### src/rtl/rtc_pkg.sv
// Shared constants and calendar helpers for the RTC calendar counter.
// Year arguments are taken as 32-bit values so the helpers serve any YEAR_W up to 32.
package rtc_pkg;

  localparam int unsigned SEC_MAX   = 59;
  localparam int unsigned MIN_MAX   = 59;
  localparam int unsigned HOUR_MAX  = 23;
  localparam int unsigned DOW_MAX   = 7;
  localparam int unsigned MONTH_MAX = 12;

  localparam int unsigned MODE_12H_BIT = 0;
  localparam int unsigned MODE_PM_BIT  = 1;

  // 12 h representation of an hour: 1..12 plus PM flag
  typedef struct packed {
    logic       pm;
    logic [5:0] hour;
  } hour12_t;

  function automatic logic is_leap(input logic [31:0] year);
    return ((year % 32'd4 == 32'd0) && (year % 32'd100 != 32'd0)) || (year % 32'd400 == 32'd0);
  endfunction

  // Out-of-range months fall through to 31; callers clamp the month first
  function automatic logic [4:0] days_in_month(input logic [3:0] month, input logic [31:0] year);
    logic [4:0] days;
    case (month)
      4'd4, 4'd6, 4'd9, 4'd11: days = 5'd30;
      4'd2:                    days = is_leap(year) ? 5'd29 : 5'd28;
      default:                 days = 5'd31;
    endcase
    return days;
  endfunction

  // Expects hour12 already clamped to 1..12
  function automatic logic [5:0] hour_12_to_24(input logic [5:0] hour12, input logic pm);
    if (hour12 == 6'd12) begin
      return pm ? 6'd12 : 6'd0;
    end
    return pm ? hour12 + 6'd12 : hour12;
  endfunction

  function automatic hour12_t hour_24_to_12(input logic [5:0] hour24);
    hour12_t res;
    res.pm = (hour24 >= 6'd12);
    if (hour24 == 6'd0) begin
      res.hour = 6'd12;
    end else if (hour24 > 6'd12) begin
      res.hour = hour24 - 6'd12;
    end else begin
      res.hour = hour24;
    end
    return res;
  endfunction

endpackage

### src/rtl/rtc_prescaler.sv
// Seconds prescaler: counts 0..TICK_DIV-1 and flags the wrap cycle.
// tick_o is combinational and marks the cycle in which the count wraps.
module rtc_prescaler #(
  parameter int unsigned TICK_DIV = 32768
) (
  input  logic clk_i,
  input  logic rstn_i,
  input  logic enable_i,
  input  logic clear_i,
  output logic tick_o
);

  localparam int unsigned CntW = (TICK_DIV > 1) ? $clog2(TICK_DIV) : 1;
  localparam logic [CntW-1:0] CntLast = CntW'(TICK_DIV - 1);

  logic [CntW-1:0] cnt_q, cnt_d;

  // Next count: clear wins, disabled holds the partial second
  always_comb begin
    cnt_d  = cnt_q;
    tick_o = 1'b0;
    if (clear_i) begin
      cnt_d = '0;
    end else if (enable_i) begin
      if (cnt_q == CntLast) begin
        cnt_d  = '0;
        tick_o = 1'b1;
      end else begin
        cnt_d = cnt_q + CntW'(1);
      end
    end
  end

  // Count register
  always_ff @(posedge clk_i or negedge rstn_i) begin
    if (!rstn_i) begin
      cnt_q <= '0;
    end else begin
      cnt_q <= cnt_d;
    end
  end

endmodule

### src/rtl/rtc_calendar_counter.sv
// RTC time/calendar counter with internal prescaler, Gregorian calendar, preset load
// and 12/24 h display. Time is kept internally in 24 h form; outputs are registered.
// Optional alarm comparator enabled by defining RTC_ALARM_EN.
module rtc_calendar_counter
  import rtc_pkg::*;
#(
  parameter int unsigned TICK_DIV   = 32768,
  parameter int unsigned YEAR_W     = 12,
  parameter int unsigned RESET_YEAR = 2000
) (
  input  logic              clk_i,
  input  logic              rstn_i,
  input  logic              enable_i,
  input  logic              mode_i,
  input  logic              en_preset_i,
  input  logic [5:0]        init_sec_i,
  input  logic [5:0]        init_min_i,
  input  logic [5:0]        init_hour_i,
  input  logic [1:0]        init_mode_i,
  input  logic [2:0]        init_day_of_week_i,
  input  logic [4:0]        init_day_of_month_i,
  input  logic [3:0]        init_month_i,
  input  logic [YEAR_W-1:0] init_year_i,
  output logic [5:0]        cur_sec_o,
  output logic [5:0]        cur_min_o,
  output logic [5:0]        cur_hour_o,
  output logic [1:0]        cur_mode_o,
  output logic [2:0]        cur_day_of_week_o,
  output logic [4:0]        cur_day_of_month_o,
  output logic [3:0]        cur_month_o,
  output logic [YEAR_W-1:0] cur_year_o,
  output logic              tick_o
`ifdef RTC_ALARM_EN
  ,
  input  logic              alarm_set_i,
  input  logic [5:0]        alarm_sec_i,
  input  logic [5:0]        alarm_min_i,
  input  logic [5:0]        alarm_hour_i,
  input  logic              alarm_en_i,
  output logic              alarm_o
`endif
);

  logic tick;

  rtc_prescaler #(
    .TICK_DIV(TICK_DIV)
  ) u_prescaler (
    .clk_i   (clk_i),
    .rstn_i  (rstn_i),
    .enable_i(enable_i),
    .clear_i (en_preset_i),
    .tick_o  (tick)
  );

  logic [5:0]        sec_q, sec_d, min_q, min_d, hour_q, hour_d;
  logic [2:0]        dow_q, dow_d;
  logic [4:0]        dom_q, dom_d;
  logic [3:0]        month_q, month_d;
  logic [YEAR_W-1:0] year_q, year_d;

  logic [5:0] p_sec, p_min, p_hour, p_hour12;
  logic [2:0] p_dow;
  logic [4:0] p_dom, p_dom_max, cur_dim;
  logic [3:0] p_month;

  // Sanitise preset fields: clamp to legal ranges and fold 12 h input into 24 h form
  always_comb begin
    p_sec    = (init_sec_i > 6'(SEC_MAX)) ? 6'(SEC_MAX) : init_sec_i;
    p_min    = (init_min_i > 6'(MIN_MAX)) ? 6'(MIN_MAX) : init_min_i;
    p_hour12 = ((init_hour_i == 6'd0) || (init_hour_i > 6'd12)) ? 6'd12 : init_hour_i;
    if (init_mode_i[MODE_12H_BIT]) begin
      p_hour = hour_12_to_24(p_hour12, init_mode_i[MODE_PM_BIT]);
    end else begin
      p_hour = (init_hour_i > 6'(HOUR_MAX)) ? 6'(HOUR_MAX) : init_hour_i;
    end
    if (init_month_i == 4'd0) begin
      p_month = 4'd1;
    end else if (init_month_i > 4'(MONTH_MAX)) begin
      p_month = 4'(MONTH_MAX);
    end else begin
      p_month = init_month_i;
    end
    p_dow     = (init_day_of_week_i == 3'd0) ? 3'd1 : init_day_of_week_i;
    // Day clamp uses the already-clamped month
    p_dom_max = days_in_month(p_month, 32'(init_year_i));
    if (init_day_of_month_i == 5'd0) begin
      p_dom = 5'd1;
    end else if (init_day_of_month_i > p_dom_max) begin
      p_dom = p_dom_max;
    end else begin
      p_dom = init_day_of_month_i;
    end
  end

  // Next time/date: preset load, else one-second cascade on tick
  always_comb begin
    sec_d   = sec_q;
    min_d   = min_q;
    hour_d  = hour_q;
    dow_d   = dow_q;
    dom_d   = dom_q;
    month_d = month_q;
    year_d  = year_q;
    cur_dim = days_in_month(month_q, 32'(year_q));
    if (en_preset_i) begin
      sec_d   = p_sec;
      min_d   = p_min;
      hour_d  = p_hour;
      dow_d   = p_dow;
      dom_d   = p_dom;
      month_d = p_month;
      year_d  = init_year_i;
    end else if (tick) begin
      if (sec_q == 6'(SEC_MAX)) begin
        sec_d = 6'd0;
        if (min_q == 6'(MIN_MAX)) begin
          min_d = 6'd0;
          if (hour_q == 6'(HOUR_MAX)) begin
            hour_d = 6'd0;
            dow_d  = (dow_q == 3'(DOW_MAX)) ? 3'd1 : dow_q + 3'd1;
            if (dom_q == cur_dim) begin
              dom_d = 5'd1;
              if (month_q == 4'(MONTH_MAX)) begin
                month_d = 4'd1;
                year_d  = year_q + YEAR_W'(1);
              end else begin
                month_d = month_q + 4'd1;
              end
            end else begin
              dom_d = dom_q + 5'd1;
            end
          end else begin
            hour_d = hour_q + 6'd1;
          end
        end else begin
          min_d = min_q + 6'd1;
        end
      end else begin
        sec_d = sec_q + 6'd1;
      end
    end
  end

  // Internal time/date state
  always_ff @(posedge clk_i or negedge rstn_i) begin
    if (!rstn_i) begin
      sec_q   <= 6'd0;
      min_q   <= 6'd0;
      hour_q  <= 6'd0;
      dow_q   <= 3'd1;
      dom_q   <= 5'd1;
      month_q <= 4'd1;
      year_q  <= YEAR_W'(RESET_YEAR);
    end else begin
      sec_q   <= sec_d;
      min_q   <= min_d;
      hour_q  <= hour_d;
      dow_q   <= dow_d;
      dom_q   <= dom_d;
      month_q <= month_d;
      year_q  <= year_d;
    end
  end

  hour12_t    disp;
  logic [5:0] cur_hour_d;
  logic [1:0] cur_mode_d;

  // Display conversion; mode_i only affects the view, never the stored time
  always_comb begin
    disp       = hour_24_to_12(hour_q);
    cur_hour_d = mode_i ? disp.hour : hour_q;
    cur_mode_d = 2'b00;
    cur_mode_d[MODE_12H_BIT] = mode_i;
    cur_mode_d[MODE_PM_BIT]  = mode_i & disp.pm;
  end

  logic [5:0]        cur_sec_q, cur_min_q, cur_hour_q;
  logic [1:0]        cur_mode_q;
  logic [2:0]        cur_dow_q;
  logic [4:0]        cur_dom_q;
  logic [3:0]        cur_month_q;
  logic [YEAR_W-1:0] cur_year_q;
  logic              tick_q;

  // Output registers: one cycle behind the internal state
  always_ff @(posedge clk_i or negedge rstn_i) begin
    if (!rstn_i) begin
      cur_sec_q   <= 6'd0;
      cur_min_q   <= 6'd0;
      cur_hour_q  <= 6'd0;
      cur_mode_q  <= 2'b00;
      cur_dow_q   <= 3'd1;
      cur_dom_q   <= 5'd1;
      cur_month_q <= 4'd1;
      cur_year_q  <= YEAR_W'(RESET_YEAR);
      tick_q      <= 1'b0;
    end else begin
      cur_sec_q   <= sec_q;
      cur_min_q   <= min_q;
      cur_hour_q  <= cur_hour_d;
      cur_mode_q  <= cur_mode_d;
      cur_dow_q   <= dow_q;
      cur_dom_q   <= dom_q;
      cur_month_q <= month_q;
      cur_year_q  <= year_q;
      tick_q      <= tick;
    end
  end

  assign cur_sec_o          = cur_sec_q;
  assign cur_min_o          = cur_min_q;
  assign cur_hour_o         = cur_hour_q;
  assign cur_mode_o         = cur_mode_q;
  assign cur_day_of_week_o  = cur_dow_q;
  assign cur_day_of_month_o = cur_dom_q;
  assign cur_month_o        = cur_month_q;
  assign cur_year_o         = cur_year_q;
  assign tick_o             = tick_q;

`ifdef RTC_ALARM_EN
  logic [5:0] alarm_sec_q, alarm_sec_d, alarm_min_q, alarm_min_d, alarm_hour_q, alarm_hour_d;
  logic       alarm_q, alarm_d;

  // Alarm latch and match against the post-increment time; preset never ticks, so never fires
  always_comb begin
    alarm_sec_d  = alarm_sec_q;
    alarm_min_d  = alarm_min_q;
    alarm_hour_d = alarm_hour_q;
    if (alarm_set_i) begin
      alarm_sec_d  = alarm_sec_i;
      alarm_min_d  = alarm_min_i;
      alarm_hour_d = alarm_hour_i;
    end
    alarm_d = tick && alarm_en_i && (sec_d == alarm_sec_q) && (min_d == alarm_min_q) &&
              (hour_d == alarm_hour_q);
  end

  // Alarm registers; the pulse register is aligned with tick_q
  always_ff @(posedge clk_i or negedge rstn_i) begin
    if (!rstn_i) begin
      alarm_sec_q  <= 6'd0;
      alarm_min_q  <= 6'd0;
      alarm_hour_q <= 6'd0;
      alarm_q      <= 1'b0;
    end else begin
      alarm_sec_q  <= alarm_sec_d;
      alarm_min_q  <= alarm_min_d;
      alarm_hour_q <= alarm_hour_d;
      alarm_q      <= alarm_d;
    end
  end

  assign alarm_o = alarm_q;
`endif

endmodule

### config.mk
export PLATFORM = ihp-sg13g2
export DESIGN_NAME = rtc_calendar_counter
export DESIGN_NICKNAME = d
export VERILOG_FILES = /design/src/rtl/rtc_pkg.sv /design/src/rtl/rtc_prescaler.sv /design/src/rtl/rtc_calendar_counter.sv
export SDC_FILE = /design/constraint.sdc
export NUM_CORES = 1
export LEC_CHECK = 0
export BUFFER_PORTS_ARGS = -buffer_cell sg13g2_buf_2
export CORE_AREA = 20 20 162 179
export CTS_CLUSTER_DIAMETER = 30
export DETAILED_ROUTE_END_ITERATION = 16
export DIE_AREA = 0 0 182 199
export PLACE_DENSITY = 0.88
export SETUP_SLACK_MARGIN = 0.2
export SYNTH_ARGS = -nofsm -noshare
export SYNTH_HDL_FRONTEND = slang
export SYNTH_SLANG_ARGS = --single-unit
export TNS_END_PERCENT = 5
### constraint.sdc
create_clock -name clk_i -period 3.2 [get_ports clk_i]
set_input_delay 0.64 -clock clk_i [delete_from_list [all_inputs] [get_ports clk_i]]
set_output_delay 0.64 -clock clk_i [all_outputs]
set_load 0.005 [all_outputs]
==> flow_summary.ini <==
[pwr]
swShare = 0.2284
p_sw_mw = 0.8712
power.static_leakage_nw = 559.7
seqPwrFrac = 0.514
p_int_mw = 2.942
p_comb_frac = 0.188
ir_drop_mv = 5.968
p_clk_frac = 0.298
powerDensity_nw_per_um2 = 266.9

[die]
rows = 41
io_pins = 94
n_tap_cell = 0
dieHeight_um = 199
die_area_um2 = 36220
initial_core_util = 0.5936
die_x_um = 182
core_um2 = 21950

[cts]
cts_root_buf = buf_8
clkLatencyLatePin_ns = 0.30
cts.sinks = 102
clkSlewWorstSetupHoldPaths_ns = 0.03
ctsLongestPathBuffers = 2
h-tree-depth = 4
cts_made_buffers = 17
cts_tree = done

[drt]
vias_per_cell = 6.745
post_drt_wl_per_cell_um = 24.61
ant_nets = 0
totalWireLength_um = 25550
dr.pass1.iters = 5
drc_errors = 0
vias = 7001
drtIter0Drc = 424

[critical_path]
critPathBufInv = 3
cp_slowest_cell = and4_1
max_stage_delay_ns = 0.24
crit_fanout = 8
cp_top_family = simple AND/OR/NAND/NOR gates
cp_cell_sequence = buf_2 -> and4_1 -> and4_1 -> and4_2 -> nand3_1 -> nor2_2 -> nand3_1 -> nor2b_2 -> nor2_2 -> buf_1 -> nand3b_1 -> mux2_1 -> buf_1 -> o21ai_1 -> nand4_1
cp-end-kind = flip-flop
path_class = primary input to flip-flop
cp.required_ns = 3.36
worstPathArrival_ns = 2.95
critPathLaunchType = primary input

[timing]
fin_skew_ns = 0.009281
rsz0062_at_grt = no
slew_violations = 0
fmax_mhz = 358.8
fin_crit_sh = 0.8708
drv_fanout = 1
setup-tns-final_ns = 0
min_period_ns = 2.787
hold_violations = 0
setup_viol_count_final = 0
max_slew_margin = 0.8505
tightest_slew_ns = 0.3749

[synth]
synthFlopType = dfrbpq_1
ys_types = 38
synth-seq-cells = 102
syn-cell-area_um2 = 13030
ys_seq_area_frac = 0.3836
syn_nets = 971
synthCells = 922
ys.warnings.count = 1
avgSynthCellArea_um2 = 14.13

[final_layout]
post_layout_nonfiller_instances = 1038
area_growth_pct = 9.707
drive_gt1_frac = 0.1243
layout_common_cells = 102 x dfrbpq_1, 99 x o21ai_1, 95 x buf_2
final_common_cell = dfrbpq_1
fillers = 1122
nNetsFinal = 1079
diodes = 0

[global_routing]
antenna_found_initial = 0
grt.overflow.total = 0
grt_pass1_vias = 6690
grt_max_degree = 17
grt_usage = 0.09494
grt_pass1_wl_um = 41350

[worst_hold_path]
hp-class = flip-flop to flip-flop

[placement]
io_buffers = 93
dp.cells = 1009
dpl.hpwl_um = 19610
place_congestion = 0.5103

[status]
status = complete, but fails checks
violations = fanout limit

[run]
drv_cap = 0
per-layer routing:
| metal | part of all wire | wire [um] | GRT usage | vias to the layer above |
|---|---|---|---|---|
| Metal5 | 0 | 0 | 0 | - |
| Metal4 | 0.042 | 1069 | 0.0006281 | 0 |
| Metal3 | 0.41 | 10410 | 0.1352 | 223 |
| Metal2 | 0.55 | 14070 | 0.2599 | 3244 |
| Metal1 | - | - | - | 3534 |
cell type report:
cell class	instances	area [um^2]	area share
Clock inverter	10	54.43	0.003809
Sequential cell	102	4997	0.3496
Timing Repair Buffer	167	1384	0.09686
Clock buffer	17	749.3	0.05243
Multi-Input combinational cell	693	6837	0.4784
Inverter	49	270.3	0.01892
worst reg2reg max path, stage delays in order, from the launching register on:
cell and delay, ns:
dfrbpq_1 0.24, buf_2 0.15, or2_1 0.20, a221oi_1 0.26
nor3_2 0.12, or3_1 0.18, a21o_1 0.20, a221oi_1 0.18
o21ai_1 0.09, a21o_1 0.13, a22oi_1 0.14, buf_1 0.18
mux2_2 0.26, buf_1 0.15, nand4_1 0.07, nand4_1 0.10
per-stage QoR:
| stage | util | hold slack, ns | cell area (um^2) | setup slack (ns) | total power [mW] |
|---|---|---|---|---|---|
| 6_report | 0.6513 | 0.2306 | 14290 | 0.4133 | 3.814 |
| 5_1_grt | 0.6513 | 0.2158 | 14290 | 0.2144 | 3.958 |
| 4_1_cts | 0.6505 | 0.2086 | 14280 | 0.3525 | 3.809 |
| 3_5_place_dp | 0.6139 | 0.2230 | 13470 | 0.1433 | 2.667 |
| 3_3_place_gp | 0.6139 | 0.2102 | 13470 | 0.2620 | 2.646 |
| 2_1_floorplan | - | 0.1911 | 13030 | 0.5924 | 2.489 |
power groups by stage:
stage               clock (mW)  sequential (mW)  combinational (mW)
floorplan                    0             1.94               0.551
global placement             0             1.97               0.679
detailed placement           0             1.97               0.696
CTS                       1.14             1.96               0.705
global route              1.19             1.97               0.792
finish                    1.14             1.96               0.717
timing repair:
action,in CTS,in global routing
gates resized for setup,0,0
setup buffers,0,2
endpoints found under the setup margin,0,8
hold buffers,0,0
synth_stat cells (4+ instances only):
| library cell | count | share of area |
|---|---|---|
| and4_1 | 5 | 0.0056 |
| nor2_1 | 82 | 0.046 |
| xor2_1 | 12 | 0.013 |
| dfrbpq_1 | 102 | 0.38 |
| or2_1 | 17 | 0.012 |
| buf_4 | 15 | 0.017 |
| buf_8 | 9 | 0.016 |
| buf_1 | 38 | 0.021 |
| nand2b_1 | 20 | 0.014 |
| inv_1 | 47 | 0.020 |
| and2_1 | 20 | 0.014 |
| a21oi_1 | 62 | 0.043 |
| nor2b_1 | 28 | 0.020 |
| nor3_1 | 25 | 0.017 |
| mux2_1 | 12 | 0.017 |
| buf_2 | 14 | 0.0098 |
| xnor2_1 | 12 | 0.013 |
| nand3b_1 | 12 | 0.012 |
| nor4_1 | 7 | 0.0059 |
| a22oi_1 | 37 | 0.031 |
| nand2_1 | 78 | 0.043 |
| or4_1 | 6 | 0.0067 |
| or3_1 | 5 | 0.0049 |
| and3_1 | 13 | 0.013 |
| o21ai_1 | 99 | 0.069 |
| a21o_1 | 24 | 0.023 |
| nor3_2 | 4 | 0.0050 |
| a221oi_1 | 24 | 0.027 |
| nand3_1 | 55 | 0.038 |
| nor2_2 | 4 | 0.0033 |
| nand4_1 | 23 | 0.019 |
sequential cells by signal, summed over array words and instances, names as in the netlist:
register,cells
min_q,6
dow_q,3
tick_o,1
cur_min_o,6
cur_day_of_week_o,3
cur_day_of_month_o,5
u_prescaler.cnt_q,15
month_q,4
cur_mode_o,2
cur_hour_o,6
cur_month_o,4
sec_q,6
cur_sec_o,6
dom_q,5
year_q,12
hour_q,6
cur_year_o,12
final timing paths:
check                          start            end  slack, ns  cells after the start
min                         min_q[2]   cur_min_o[2]       0.23                      0
max reg2reg                year_q[9]     year_q[10]       0.42                     15
min reg2reg                 min_q[2]   cur_min_o[2]       0.23                      0
max                         enable_i     year_q[10]       0.41                     15
max in group asynchronous     rstn_i       sec_q[0]       1.86                      4
min in group asynchronous     rstn_i  cur_year_o[0]       0.56                      1
kinds of logic after synthesis:
| family | synth area share |
|---|---|
| mux | 0.01825 |
| buf+inv | 0.09165 |
| xor+xnor | 0.02674 |
| flops | 0.3836 |
| simple gates | 0.2855 |
| compound gates | 0.1942 |
Note: power is estimated with default switching activity, not from simulation.
